===== config.mk =====
export PLATFORM = asap7
export DESIGN_NAME = alu_seq
export DESIGN_NICKNAME = d
export VERILOG_FILES = /design/src/rtl/alu_pkg.sv /design/src/rtl/seq_multiplier.sv /design/src/rtl/alu_seq.sv
export SDC_FILE = /design/constraint.sdc
export NUM_CORES = 1
export LEC_CHECK = 0
export ABC_AREA = 1
export BUFFER_PORTS_ARGS = -buffer_cell BUFx2_ASAP7_75t_R
export CORE_ASPECT_RATIO = 2
export CORE_MARGIN = 2
export CORE_UTILIZATION = 65
export CORNER = WC
export DETAILED_ROUTE_END_ITERATION = 10
export MAX_ROUTING_LAYER = M5
export PLACE_DENSITY = 0.93
export SYNTH_ARGS = -nofsm -noshare
export SYNTH_HDL_FRONTEND = slang
export SYNTH_SLANG_ARGS = --single-unit
export TNS_END_PERCENT = 20

===== constraint.sdc =====
# times in ps, capacitances in fF
create_clock -name clk -period 1058 [get_ports clk]
set_input_delay 158.7 -clock clk [delete_from_list [all_inputs] [get_ports clk]]
set_output_delay 158.7 -clock clk [all_outputs]
set_load 2 [all_outputs]

===== src/rtl/alu_pkg.sv =====
// Shared opcode encodings, FSM state type and flag bundle for the sequential ALU.
package alu_pkg;

  localparam logic [3:0] OP_AND  = 4'b0000;
  localparam logic [3:0] OP_OR   = 4'b0001;
  localparam logic [3:0] OP_ADD  = 4'b0010;
  localparam logic [3:0] OP_SUB  = 4'b0110;
  localparam logic [3:0] OP_SLT  = 4'b0111;
  localparam logic [3:0] OP_NOR  = 4'b1100;
  localparam logic [3:0] OP_NAND = 4'b1101;
  localparam logic [3:0] OP_MUL  = 4'b1110;
  localparam logic [3:0] OP_MULH = 4'b1111;

  typedef enum logic [1:0] {
    IDLE = 2'd0,
    MUL  = 2'd1,
    DONE = 2'd2
  } state_t;

  typedef struct packed {
    logic zf;
    logic nf;
    logic cf;
    logic of;
  } flags_t;

  function automatic logic is_mul(input logic [3:0] aluc);
    return (aluc == OP_MUL) || (aluc == OP_MULH);
  endfunction

endpackage


===== src/rtl/seq_multiplier.sv =====
// Iterative shift-add multiplier, one multiplier bit per cycle, WIDTH cycles per product.
// product is the accumulator after the current step; it holds the final result while done is high.
module seq_multiplier #(
  parameter int WIDTH = 8
) (
  input  logic               clk,
  input  logic               rst,
  input  logic               start,
  input  logic [WIDTH-1:0]   multiplicand,
  input  logic [WIDTH-1:0]   multiplier,
  output logic               busy,
  output logic               done,
  output logic [2*WIDTH-1:0] product
);

  localparam int CW = $clog2(WIDTH + 1);

  logic [WIDTH-1:0]   mcand;
  logic [2*WIDTH-1:0] acc;
  logic [CW-1:0]      cnt;
  logic [WIDTH:0]     sum;

  // Upper half accumulates the multiplicand; the lower half holds the
  // remaining multiplier bits and fills with product bits as it shifts.
  always_comb begin
    sum     = {1'b0, acc[2*WIDTH-1:WIDTH]} + (acc[0] ? {1'b0, mcand} : '0);
    product = {sum, acc[WIDTH-1:1]};
  end

  assign done = busy && (cnt == CW'(1));

  always_ff @(posedge clk or posedge rst) begin
    if (rst) begin
      busy  <= 1'b0;
      mcand <= '0;
      acc   <= '0;
      cnt   <= '0;
    end else if (start && !busy) begin
      busy  <= 1'b1;
      mcand <= multiplicand;
      acc   <= {{WIDTH{1'b0}}, multiplier};
      cnt   <= CW'(WIDTH);
    end else if (busy) begin
      acc <= product;
      cnt <= cnt - CW'(1);
      if (done) busy <= 1'b0;
    end
  end

endmodule


===== src/rtl/alu_seq.sv =====
// Sequential ALU with valid/ready on both sides; 1-cycle latency for logic/arith, WIDTH cycles for MUL/MULH.
// Results are held in DONE until out_ready; in_ready is high only in IDLE, so upstream stalls during work.
module alu_seq
  import alu_pkg::*;
#(
  parameter int WIDTH = 8
) (
  input  logic             clk,
  input  logic             rst,
  input  logic             in_valid,
  output logic             in_ready,
  input  logic [WIDTH-1:0] a,
  input  logic [WIDTH-1:0] b,
  input  logic [3:0]       aluc,
  input  logic             cin,
  output logic             out_valid,
  input  logic             out_ready,
  output logic [WIDTH-1:0] r,
  output logic             zf,
  output logic             nf,
  output logic             cf,
  output logic             of
);

  state_t             state;
  flags_t             flags_q;
  logic               op_mulh;

  logic               mul_start;
  logic               mul_busy;
  logic               mul_done;
  logic [2*WIDTH-1:0] mul_product;

  logic [WIDTH:0]     add_s;
  logic [WIDTH:0]     sub_d;
  logic [WIDTH-1:0]   alu_r;
  flags_t             alu_f;
  logic [WIDTH-1:0]   mul_r;
  flags_t             mul_f;

  assign mul_start = (state == IDLE) && in_valid && is_mul(aluc) && !mul_busy;

  seq_multiplier #(
    .WIDTH(WIDTH)
  ) u_mul (
    .clk         (clk),
    .rst         (rst),
    .start       (mul_start),
    .multiplicand(a),
    .multiplier  (b),
    .busy        (mul_busy),
    .done        (mul_done),
    .product     (mul_product)
  );

  // Single-cycle datapath works straight off the inputs; its result is
  // registered on the accept edge, which is where operands are captured.
  always_comb begin
    add_s = {1'b0, a} + {1'b0, b} + {{WIDTH{1'b0}}, cin};
    sub_d = {1'b0, a} - {1'b0, b} - {{WIDTH{1'b0}}, cin};
    alu_r = '0;
    alu_f = '0;
    case (aluc)
      OP_AND:  alu_r = a & b;
      OP_OR:   alu_r = a | b;
      OP_NOR:  alu_r = ~(a | b);
      OP_NAND: alu_r = ~(a & b);
      OP_ADD: begin
        alu_r    = add_s[WIDTH-1:0];
        alu_f.cf = add_s[WIDTH];
        alu_f.of = (a[WIDTH-1] == b[WIDTH-1]) && (add_s[WIDTH-1] != a[WIDTH-1]);
      end
      OP_SUB: begin
        alu_r    = sub_d[WIDTH-1:0];
        alu_f.cf = sub_d[WIDTH];
        alu_f.of = (a[WIDTH-1] != b[WIDTH-1]) && (sub_d[WIDTH-1] != a[WIDTH-1]);
      end
      OP_SLT:  alu_r = {{(WIDTH-1){1'b0}}, ($signed(a) < $signed(b))};
      default: alu_r = '0;
    endcase
    alu_f.zf = (alu_r == '0);
    alu_f.nf = alu_r[WIDTH-1];
  end

  always_comb begin
    mul_f    = '0;
    mul_r    = op_mulh ? mul_product[2*WIDTH-1:WIDTH] : mul_product[WIDTH-1:0];
    mul_f.of = !op_mulh && (|mul_product[2*WIDTH-1:WIDTH]);
    mul_f.zf = (mul_r == '0);
    mul_f.nf = mul_r[WIDTH-1];
  end

  always_ff @(posedge clk or posedge rst) begin
    if (rst) begin
      state     <= IDLE;
      r         <= '0;
      flags_q   <= '0;
      out_valid <= 1'b0;
      in_ready  <= 1'b1;
      op_mulh   <= 1'b0;
    end else begin
      case (state)
        IDLE: begin
          if (in_valid) begin
            in_ready <= 1'b0;
            if (is_mul(aluc)) begin
              op_mulh <= (aluc == OP_MULH);
              state   <= MUL;
            end else begin
              r         <= alu_r;
              flags_q   <= alu_f;
              out_valid <= 1'b1;
              state     <= DONE;
            end
          end
        end
        MUL: begin
          if (mul_done) begin
            r         <= mul_r;
            flags_q   <= mul_f;
            out_valid <= 1'b1;
            state     <= DONE;
          end
        end
        DONE: begin
          if (out_ready) begin
            out_valid <= 1'b0;
            in_ready  <= 1'b1;
            state     <= IDLE;
          end
        end
        default: begin
          out_valid <= 1'b0;
          in_ready  <= 1'b1;
          state     <= IDLE;
        end
      endcase
    end
  end

  assign zf = flags_q.zf;
  assign nf = flags_q.nf;
  assign cf = flags_q.cf;
  assign of = flags_q.of;

endmodule


== After elaboration in Yosys (flattened, before gate mapping) ==
Cells that the tools add are included.
Widths: inputs -> output; s select.

* Add/sub/neg operators: 6
* Magnitude comparators: 1
* Equality and inequality tests: 19
* Mux-type cells: 32
* Bitwise gates (word level): 5
* Reductions and logical operators: 23

{| class="wikitable"
|+ Operators by type and width
! operator !! count
|-
| $pmux 8 s7 || 1
|-
| $mux 8 || 5
|-
| $mux 16 || 2
|-
| $mux 4 || 5
|-
| $eq 4x4->1 const B || 4
|-
| $logic_not 8->1 || 2
|-
| $not 8->8 || 2
|-
| $pmux 8 s2 || 1
|-
| $add 8x8->9 || 1
|-
| $add 8x9->9 || 1
|-
| $add 9x1->9 || 1
|-
| $mux 1 || 9
|-
| $reduce_and 3->1 || 3
|-
| $sub 8x8->9 || 1
|-
| $sub 9x1->9 || 1
|-
| $and 8x8->8 || 1
|-
| $eq 4x1->1 const B || 2
|-
| $eq 4x3->1 const B || 2
|-
| $logic_and 1x1->1 || 8
|-
| $lt 8x8->1 || 1
|-
| $mux 2 || 4
|-
| $ne 2x2->1 const B || 4
|-
| $or 8x8->8 || 1
|-
| $pmux 4 s2 || 1
|-
| other kinds (17) || 23
|}

* Register bits: 46
* Input port bits: 25
* Output and inout port bits: 14
* Logic and storage cells: 99

== Longest topological paths before layout ==
Gate-level depths: netlist of run 1.

* Word-level depth: 8
* Gate-level depth with buffers: 18

== By module ==
From an unflattened synthesis of run 1, not the netlist that was laid out.

* Cells, all modules: 602
* Area total of the unflattened synthesis: 68.278 µm²

{| class="wikitable"
|+ By module, submodules not included
! module !! times used !! cells each !! area each (µm²)
|-
| alu_seq || 1 || 391 || 40.839
|-
| seq_multiplier || 1 || 211 || 27.440
|}

== Worst setup path after synthesis of run 1 ==
No wires, ideal clock.

* Path kind: register to register
* Start point: reg u_mul.acc[0]
* End point: reg flags_q, in the netlist zf
* Library setup time: 36.4 ps
* Data arrival time: 590.7 ps
* Data required time: 1021.6 ps
* Setup slack: 431.0 ps
* Cell stages (with the launch flop): 17
* Path buffers: 1
* Cell sequence: DFFASRHQNx1 > BUFx6f > NOR2x1 > XOR2x2 > NOR2x1 > AOI21x1 > OAI21x1 > INVx1 > FAx1 > NOR2x1 > AO21x1 > NAND2x1 > AOI21x1 > NAND3x1 > AOI21x1 > AOI21x1 > AOI21x1

* Word-level cells in the longest chain between the ends: 6

{| class="wikitable"
|+ Ends and longest elaborated chain
! element !! line !! text
|-
| start: declaration || seq_multiplier.sv:19 || <nowiki>logic [2*WIDTH-1:0] acc;</nowiki>
|-
| start signal: assignment || seq_multiplier.sv:41 || <nowiki>acc <= {{WIDTH{1'b0}}, multiplier};</nowiki>
|-
| start signal: assignment || seq_multiplier.sv:44 || <nowiki>acc <= product;</nowiki>
|-
| $mux 8 || seq_multiplier.sv:26 || <nowiki>sum = {1'b0, acc[2*WIDTH-1:WIDTH]} + (acc[0] ? {1'b0, mcand} : '0);</nowiki>
|-
| $add 8x9->9 || seq_multiplier.sv:26 ||
|-
| $mux 8 || alu_seq.sv:87 || <nowiki>mul_r = op_mulh ? mul_product[2*WIDTH-1:WIDTH] : mul_product[WIDTH-1:0];</nowiki>
|-
| $logic_not 8->1 || alu_seq.sv:89 || <nowiki>mul_f.zf = (mul_r == '0);</nowiki>
|-
| $mux 4 || alu_seq.sv:118 || <nowiki>if (mul_done) begin</nowiki>
|-
| $pmux 4 s2 || alu_seq.sv:102 || <nowiki>case (state)</nowiki>
|-
| end signal: assignment || alu_seq.sv:111 || <nowiki>flags_q <= alu_f;</nowiki>
|-
| end signal: assignment || alu_seq.sv:120 || <nowiki>flags_q <= mul_f;</nowiki>
|-
| end: declaration || alu_seq.sv:26 || <nowiki>flags_t flags_q;</nowiki>
|}

No other way between the ends. The select of a mux whose other input is x is not followed.
A chain may end at the register's enable or synchronous reset.

== Worst setup path in the final report of run 1 ==
Ends and elaborated chain as after synthesis.

==> results.py, run 1 <==
metrics = {
    "setup_path": {
        "rr_worst_depth": 15,
        "cp_slowest_stage_delay_ps": 168,
        "worst-path-stages": 15,
        "critPathSlowestCell": "DFFASRHQNx1",
        "path_cells": "NOR2x1, XOR2x2, NOR2x1, AOI21x1, OAI21x1, INVx1, FAx1, NOR2x1, AO21x1, NAND2x1, AOI21x1, NAND3x1, AOI21x1, AOI21x1, AOI21x1",
        "critical_path.most_common_cell": "AOI21x1",
        "critical_path.top_delay_family": "compound AO/OA/AOI/OAI gates",
        "criticalPathCategory": "flip-flop to flip-flop",
        "cp.arrival_ps": 810,
        "cp_max_fo": 11,
        "endpoint_kind": "flip-flop",
        "critPathBufInv": 1,
        "cp_data_required_time_ps": 1114,
        "cp-start-kind": "flip-flop",
    },
    "drt": {
        "wl_per_cell_um": 1.86,
        "ant_nets": 0,
        "vias": 4864,
        "firstDrtPassIters": 4,
        "drtIter0Drc": 87,
        "drc_errors": 0,
        "via_per_inst": 6.54,
        "wl_mm": 1.38,
    },
    "min_path": {
        "min-delay-path-class": "input pin to async pin",
    },
    "power_and_ir_drop": {
        "ir_worst_vdd_mv": 0.995,
        "p_leak_nw": 656,
        "power_density_nw_per_um2": 3550,
        "p_total_mw": 0.258,
    },
    "sta": {
        "fmax_mhz": 1330,
        "fin_ws_ps": 304,
        "final.setup.tns_ps": 0,
        "rsz0062_at_grt": "false",
        "worst_slew_pin_slew_ps": 257,
        "timing.hold.ws_ps": 75.7,
        "drv_slew": 0,
        "setup_viol": 0,
        "period_share_pct": 71.3,
        "finalClockSkew_ps": 6.76,
        "slew_headroom_pct": 19.6,
        "fin_crit_ps": 754,
        "final_hold_viol_count": 0,
    },
    "layout": {
        "final_area_um2": 72.6,
        "layout.cells.non_filler": 744,
        "nFillCells": 489,
        "final_nets": 673,
        "drive_gt1_share_pct": 20.4,
        "insertedDiodeCount": 0,
        "final_util_pct": 75.1,
        "areaGrowthSynthToFinish_pct": 11.1,
    },
    "place": {
        "dp_hpwl_mm": 1.20,
        "place_ws_ps": 316,
        "placed_area_um2": 71.6,
        "place_congestion": 0.649,
        "portBuffers": 38,
        "numPlacedInstances": 736,
    },
    "clocking": {
        "holdBufCountCts": 0,
        "cts_buffer_depth": 2,
        "cts_sinks": 45,
        "post_cts_resized": 0,
        "cts_root_buf": "BUFx4",
        "cts_tree": "done",
        "clk_pin_slew_worst_paths_ps": 41,
        "insertion_delay_ps": 84,
        "htreeDepth": 2,
        "post-cts-setup-buffers": 0,
        "cts-buffers-inserted": 5,
    },
    "global_routing": {
        "grt_pass1_wl_mm": 2.25,
        "grt_max_degree": 40,
        "overflow": 0,
        "grtUsageTotal_pct": 11.2,
        "grt_pass1_vias": 4802,
    },
    "floorplan": {
        "start_util_pct": 67.6,
        "num_rows": 51,
        "fp.dieH_um": 18.2,
        "core_area_um2": 96.7,
        "die_w_um": 11.1,
        "die_area_um2": 202,
        "io_pins": 39,
    },
    "synthesis": {
        "synth_seq_cells": 45,
        "synth_area_um2": 65.4,
        "synth_top_cell_by_area": "DFFASRHQNx1",
        "synth_commonest_cells": "INVx1, NOR2x1, NAND2x1, DFFASRHQNx1, OAI21x1",
        "synth_flop_cell": "DFFASRHQNx1",
        "synth_cells": 566,
        "seq_area_frac_synth_pct": 26.1,
        "ys_top_cells_by_area": "DFFASRHQNx1, NOR2x1, NAND2x1",
        "syn_area_per_cell_um2": 0.116,
        "synth_cell_types": 36,
        "synthArstFlopShare_pct": 100,
        "synth_top_area_share_pct": 26.1,
        "yosysMostFrequentCell": "INVx1",
        "synth_warnings": 1,
    },
    "status": {
        "status": "complete, no violations",
    },
    "job": {
        "maxCapViolations": 0,
    },
}
logic make-up (layout without fill, tap and decap cells):
kind of cell | Yosys count | in the layout | share of synthesized area (%)
other | 1 | 45 | 0.0669
flip-flops | 45 | 45 | 26.1
XOR/XNOR | 12 | 12 | 2.97
buffers and inverters | 124 | 156 | 9.77
AO/OA/AOI/OAI | 149 | 149 | 25.8
AND/OR/NAND/NOR | 225 | 225 | 32.6
adder cells (fa/ha/maj) | 10 | 10 | 2.79
power by group:
group          internal, mW  switching [mW]  total (mW)
Combinational        0.0631          0.0874       0.151
Clock                0.0133          0.0128      0.0261
Sequential           0.0630          0.0176      0.0807
state kept, by name, indices dropped and copies added, names as in the netlist:
name and cells:
of 1, zf 1, cf 1, in_ready 1, u_mul.cnt 4, state 2
out_valid 1, u_mul.mcand 8, u_mul.acc 16, op_mulh 1, u_mul.busy 1, r 8
cells in the final DEF (no fill, tap or decap), types with 10 or more instances in the layout:
master       synthesis  final
INVx1              101    100
NOR2x1              74     74
NAND2x1             72     72
DFFASRHQNx1         45     45
TIEHIx1              1     45
OAI21x1             44     44
BUFx2                7     39
AO21x1              34     34
AOI21x1             29     29
AND2x2              25     25
OA21x2              15     15
AND3x1              14     14
AO22x1              10     10
path summary, 6_finish.rpt:
kind                                   start        endpoint  slack [ps]
max in group asynchronous                rst  u_mul.mcand[7]         811
worst min-delay path                     rst            r[0]          76
worst min register to register  u_mul.acc[7]    u_mul.acc[7]          93
worst max register to register  u_mul.acc[0]              zf         304
worst max-delay path            u_mul.acc[0]              zf         304
min in group clk                u_mul.acc[7]    u_mul.acc[7]          93
cell type report:
type,count,area (µm²),share of cell area [%]
tap,102,2.97,4.09
inverter,109,4.90,6.74
multi-input combinational,396,41.9,57.7
clock inverter,1,0.0875,0.120
timing repair buffer,39,2.84,3.91
clock buffer,7,0.919,1.26
tie,45,1.97,2.71
sequential,45,17.1,23.5
per-layer routing:
| layer | wire length, µm | vias to the layer above | track usage [%] |
|---|---|---|---|
| M7 | 0 | - | - |
| M4 | 77 | 54 | 0.596 |
| M5 | 69 | 0 | 3.54 |
| M2 | 361 | 2642 | 13.6 |
| M3 | 875 | 279 | 22.9 |
| M1 | - | 1889 | - |
| M6 | 0 | 0 | - |
worst reg2reg max path, delay by kind of cell (launching register included):
kind                     cells  stage delay [ps]
AO/OA/AOI/OAI                7              177
adder cells (fa/ha/maj)      1              118
buffers and inverters        1               23
flip-flops                   1              168
AND/OR/NAND/NOR              5              171
XOR/XNOR                     1               73
(Power assumes the default switching activity.)
==> run 2: changes to the inputs <==
ABC_AREA = 0   (was 1)
CORE_UTILIZATION = 55   (was 65)
PLACE_DENSITY = 0.85   (was 0.93)
clock period = 650 ps   (was 1058 ps; I/O delays follow)
==> run 2 against run 1 <==
Effect of this change: highest routed layer unchanged; synthesized cell count down 17%; clock power is 49% higher; sequential share of layout area increased by 1.2 points; combinational power grew 140%; the flow now finishes with violations (setup timing); power is 110% higher; global-route usage fell by 1.1 points; die area is 5.3% higher; wire length fell by 2.5%; maximum frequency is 11% higher; register-to-register slack lost 340 ps; critical path type unchanged; critical path depth down 2; largest cell class unchanged; sequential cell count did not move.
==> results.py, run 2 <==
metrics = {
    "layout": {
        "reg_top3": "u_mul.acc: 16 flops, r: 8 flops, u_mul.mcand: 8 flops",
        "areaGrowthSynthToFinish_pct": 16.2,
        "drive_gt1_share_pct": 41.0,
        "largest_reg_flops": 16,
        "final_common_cell": "BUFx2",
        "insertedDiodeCount": 0,
        "registers.top_by_ff_count": "u_mul.acc",
        "seqCellArea_um2": 17.1,
        "nFillCells": 580,
        "final_cell_mix": "BUFx2, INVx1, AO21x1, DFFASRHQNx1, TIEHIx1",
        "final_nets": 609,
        "multi_input_comb_area_um2": 36.9,
        "final_util_pct": 66.2,
        "final_area_um2": 69.0,
    },
    "floorplan": {
        "start_util_pct": 57.0,
        "fp.dieH_um": 18.7,
        "io_pins": 39,
        "core_area_um2": 104,
        "die_area_um2": 212,
        "die_w_um": 11.4,
        "num_rows": 53,
    },
    "job": {
        "maxCapViolations": 0,
    },
    "synthesis": {
        "seq_area_frac_synth_pct": 28.7,
        "synth_top_cell_by_area": "DFFASRHQNx1",
        "yosysMostFrequentCell": "INVx1",
        "ys_top_cells_by_area": "DFFASRHQNx1, AO21x1, NAND2x1",
        "syn_area_per_cell_um2": 0.127,
        "synthArstFlopShare_pct": 100,
        "synth_flop_cell": "DFFASRHQNx1",
        "synth_warnings": 1,
        "synth_cells": 468,
        "synth_top_area_share_pct": 28.7,
        "synth_area_um2": 59.4,
        "synth_commonest_cells": "INVx1, AO21x1, DFFASRHQNx1, NAND2x1, OA21x2",
        "synth_seq_cells": 45,
        "synth_cell_types": 43,
    },
    "place": {
        "place_congestion": 0.622,
        "dp_hpwl_mm": 1.13,
        "placed_area_um2": 67.9,
        "portBuffers": 38,
    },
    "power_and_ir_drop": {
        "power_density_nw_per_um2": 7710,
        "ir_worst_vdd_mv": 2.84,
        "p_total_mw": 0.532,
        "p_leak_nw": 644,
    },
    "setup_path": {
        "path_cells": "NOR2x1, XNOR2x2, AND3x1, AOI21x1, FAx1, XNOR2x2, XNOR2x2, OA21x2, OR4x1, NOR3x1, OA211x2, AO21x1, OA22x2",
        "critical_path.top_delay_family": "compound AO/OA/AOI/OAI gates",
        "critPathBufInv": 0,
        "rr_worst_depth": 13,
        "cp-start-kind": "flip-flop",
        "r2r_slack_ps": -32,
        "cp.arrival_ps": 741,
        "cp_data_required_time_ps": 708,
        "critPathSlowestCell": "DFFASRHQNx1",
        "cp_max_fo": 6,
        "endpoint_kind": "flip-flop",
        "critical_path.most_common_cell": "XNOR2x2",
        "criticalPathCategory": "flip-flop to flip-flop",
        "reg2reg_to": "zf",
        "cp_slowest_stage_delay_ps": 126,
        "r2r-start": "u_mul.acc[0]",
    },
    "sta": {
        "drv_slew": 0,
        "fin_crit_ps": 682,
        "worst_slew_pin_slew_ps": 247,
        "rsz0062_at_grt": "true",
        "fmax_mhz": 1470,
        "final_hold_viol_count": 0,
        "slew_headroom_pct": 22.7,
        "setup_viol": 2,
        "fin_ws_ps": -32.2,
        "period_share_pct": 105,
        "finalClockSkew_ps": 5.41,
    },
    "drt": {
        "firstDrtPassIters": 4,
        "drc_errors": 0,
        "via_per_inst": 6.80,
        "wl_per_cell_um": 1.97,
        "vias": 4654,
        "wl_mm": 1.35,
        "ant_nets": 0,
        "drtIter0Drc": 139,
    },
    "min_path": {
        "hold_path_end": "state[1]",
        "min-delay-path-class": "input pin to flip-flop",
        "hp-start": "out_ready",
        "holdPathStages": 3,
    },
    "global_routing": {
        "overflow": 0,
        "grt_pass1_wl_mm": 2.10,
        "grt_max_degree": 29,
        "grt_pass1_vias": 4423,
        "grtUsageTotal_pct": 10.1,
    },
    "clocking": {
        "holdBufCountCts": 0,
        "insertion_delay_ps": 84,
        "post_cts_resized": 0,
        "cts_sinks": 45,
        "cts_tree": "done",
        "cts-buffers-inserted": 5,
        "htreeDepth": 2,
        "cts_root_buf": "BUFx4",
        "clk_pin_slew_worst_paths_ps": 41,
        "cts_buffer_depth": 2,
    },
    "status": {
        "violations": "setup timing",
        "status": "finished with violations",
    },
}
[run 2: changes by cell type after synthesis, moves of 10 or more]
cell,before,now
OAI21x1,44,18
AOI21x1,29,13
OA211x2,1,20
NAND2x1,72,34
NOR2x1,74,14
AO21x1,34,45
MAJx2,3,19
BUFx2,7,21
INVx1,101,58
OA21x2,15,27
OR2x2,3,13
XNOR2x2,2,16
[run 2: per-layer routing]
layer	vias up	GRT usage, %	wire, µm
M1	1766	-	-
M2	2586	12.8	394
M3	246	19.5	797
M4	56	1.02	74
M5	0	3.67	82
M6	0	-	0
M7	-	-	0
[run 2: logic make-up (layout without fill, tap and decap cells)]
group / Yosys count / after routing / synth area share, %
xor gates and xnor gates: 28 / 28 / 7.61
AOI/OAI and AO/OA: 149 / 149 / 28.1
adders and majority gates: 26 / 26 / 6.60
buffers and inverters: 90 / 156 / 9.15
and+or+nand+nor: 129 / 129 / 19.7
other: 1 / 45 / 0.0736
DFF: 45 / 45 / 28.7
[run 2: tightest hold or removal path, cell delays in order]
cell,delay [ps]
BUFx2,21
OR3x1,28
NAND2x1,14
[run 2: how the worst max path moves through the flow]
stage | start | endpoint | cells past startpoint
after floorplan | u_mul.acc[0] | zf | 15
after global routing | u_mul.acc[0] | zf | 13
after detailed placement | b[0] | zf | 13
after global placement | b[0] | zf | 13
after CTS | u_mul.acc[0] | zf | 13
final | u_mul.acc[0] | zf | 13
[run 2: cell type report]
| cell class | count | share of cell area, % |
|---|---|---|
| Multi-Input combinational cell | 332 | 53.4 |
| Sequential cell | 45 | 24.7 |
| Timing Repair Buffer | 89 | 9.50 |
| Tap cell | 106 | 4.48 |
| Inverter | 59 | 3.78 |
| Tie cell | 45 | 2.85 |
| Clock buffer | 6 | 1.03 |
| Clock inverter | 2 | 0.211 |
[run 2: per-stage QoR]
step                hold slack, ps  setup TNS [ps]  setup slack [ps]  std cells
global placement              87.3           -27.1             -17.8        672
finish                        48.1           -39.8             -32.2        684
floorplan                     84.5           -11.3             -11.3        512
CTS                           47.5           -26.9             -24.9        684
global route                  49.0           -65.4             -45.3        684
detailed placement            88.9           -68.2             -30.8        672
[run 2: power breakdown]
group | internal, mW | total, mW | switching [mW]
logic | 0.184 | 0.355 | 0.170
clock network | 0.0170 | 0.0390 | 0.0220
registers | 0.110 | 0.138 | 0.0286
total | 0.311 | 0.532 | 0.221
[run 2: repair_timing]
action | CTS | global route
pin swaps | 2 | 0
endpoints found under the setup margin | 2 | 2
setup buffers | 4 | 0
==> run 3: changes to the inputs <==
ABC_AREA = not set   (was 0)
CORE_UTILIZATION = 65   (was 55)
PLACE_DENSITY = 0.93   (was 0.85)
clock period = 860 ps   (was 650 ps; I/O delays follow)
==> run 3 against run 2 <==
Effect of this change: the flow now finishes without violations; final area decreased by 5.5%; global-route usage up 0.84 points; clock power down 28%; clock skew up 1.0 ps; die area decreased by 11%; cell count down 8.2%; hold slack better by 19 ps.
==> results.py, run 3 (same netlist as run 2, synthesis figures left out) <==
metrics = {
    "setup_path": {
        "criticalPathCategory": "flip-flop to flip-flop",
        "cp_data_required_time_ps": 916,
        "reg2reg_to": "zf",
        "critPathBufInv": 0,
        "endpoint_kind": "flip-flop",
        "cp-start-kind": "flip-flop",
        "critical_path.most_common_cell": "XNOR2x2",
        "path_cells": "NOR2x1, XNOR2x2, AND3x1, AOI21x1, FAx1, XNOR2x2, XNOR2x2, OA21x2, OR4x1, NOR3x1, OA211x2, AO21x1, OA22x2",
        "critPathSlowestCell": "DFFASRHQNx1",
        "critical_path.top_delay_family": "flip-flops",
        "cp_slowest_stage_delay_ps": 181,
        "r2r_slack_ps": 101,
        "cp_max_fo": 18,
        "r2r-start": "u_mul.acc[0]",
        "critPathLaunch": "u_mul.acc[0]",
        "cp.arrival_ps": 816,
        "rr_worst_depth": 13,
        "worst-path-stages": 13,
    },
    "sta": {
        "finalClockSkew_ps": 6.41,
        "final.setup.tns_ps": 0,
        "fmax_mhz": 1320,
        "timing.hold.ws_ps": 66.9,
        "setup_viol": 0,
        "final_hold_viol_count": 0,
        "rsz0062_at_grt": "false",
        "period_share_pct": 88.3,
        "worst_slew_pin_slew_ps": 273,
        "fin_crit_ps": 759,
        "slew_headroom_pct": 14.7,
        "drv_slew": 0,
    },
    "clocking": {
        "post-cts-setup-buffers": 0,
        "cts_tree": "done",
        "cts_root_buf": "BUFx4",
        "cts_sinks": 45,
        "cts-buffers-inserted": 5,
        "htreeDepth": 2,
        "post_cts_resized": 0,
        "clk_pin_slew_worst_paths_ps": 39,
        "insertion_delay_ps": 84,
        "holdBufCountCts": 0,
        "cts_buffer_depth": 2,
    },
    "floorplan": {
        "io_pins": 39,
        "num_rows": 49,
        "start_util_pct": 67.1,
        "core_area_um2": 88.6,
        "fp.dieH_um": 17.5,
        "die_w_um": 10.8,
        "die_area_um2": 189,
    },
    "layout": {
        "drive_gt1_share_pct": 35.7,
        "largest_reg_flops": 16,
        "areaGrowthSynthToFinish_pct": 9.74,
        "multi_input_comb_area_um2": 36.9,
        "nFillCells": 481,
        "reg_top3": "u_mul.acc: 16 flops, r: 8 flops, u_mul.mcand: 8 flops",
        "layout.cells.non_filler": 628,
        "final_common_cell": "INVx1",
        "final_nets": 561,
        "insertedDiodeCount": 0,
        "registers.top_by_ff_count": "u_mul.acc",
        "final_area_um2": 65.2,
        "seqCellArea_um2": 17.1,
        "final_cell_mix": "INVx1, AO21x1, DFFASRHQNx1, TIEHIx1, BUFx2",
    },
    "drt": {
        "wl_per_cell_um": 2.10,
        "drtIter0Drc": 183,
        "ant_nets": 0,
        "via_per_inst": 7.19,
        "vias": 4514,
        "drc_errors": 0,
        "firstDrtPassIters": 4,
        "wl_mm": 1.32,
    },
    "place": {
        "dp_hpwl_mm": 1.09,
        "place_congestion": 0.661,
        "portBuffers": 38,
        "placed_area_um2": 64.4,
        "numPlacedInstances": 620,
    },
    "global_routing": {
        "grt_max_degree": 28,
        "grt_pass1_vias": 4176,
        "grtUsageTotal_pct": 11.0,
        "grt_pass1_wl_mm": 2.02,
        "overflow": 0,
    },
    "power_and_ir_drop": {
        "ir_worst_vdd_mv": 1.50,
        "p_total_mw": 0.372,
        "power_density_nw_per_um2": 5710,
        "p_leak_nw": 589,
    },
    "status": {
        "status": "complete, no violations",
    },
    "job": {
        "maxCapViolations": 0,
    },
    "min_path": {
        "min-delay-path-class": "input pin to async pin",
    },
}
run 3: cell types whose count changed in the layout (fill, tap and decap cells not counted), sizes merged:
cell | before | now
BUF | 95 | 47
run 3: stage by stage:
step           util [%]  setup WS (ps)
6_report           73.6            101
5_1_grt            73.6           80.6
4_1_cts            73.6            109
3_5_place_dp       72.7            115
3_3_place_gp       72.7            132
2_1_floorplan         -            199
run 3: area by class of cell:
type                            count  share of cell area (%)
Multi-Input combinational cell    332                    56.6
Timing Repair Buffer               41                    4.58
Clock buffer                        6                    1.05
Tap cell                           98                    4.38
Tie cell                           45                    3.02
Clock inverter                      2                   0.246
Sequential cell                    45                    26.2
Inverter                           59                    4.00
run 3: how the worst max path moves through the flow:
| stage | end |
|---|---|
| 2_1_floorplan | zf |
| 3_3_place_gp | zf |
| 3_5_place_dp | zf |
| 4_1_cts | zf |
| 5_1_grt | zf |
| 6_report | zf |
run 3: per-layer routing:
metal  global-route usage [%]  wire length [µm]  vias to the layer above
M1                          -                 -                     1670
M2                       13.5               360                     2489
M3                       20.8               770                      290
M4                       1.05                77                       65
M5                       4.79               107                        0
M6                          -                 0                        0
M7                          -                 0                        -
run 3: where the power goes:
part           internal [mW]  switching (mW)  total, mW
logic                  0.117           0.114      0.232
registers             0.0829          0.0292      0.112
clock network         0.0122          0.0161     0.0282
total                  0.212           0.159      0.372
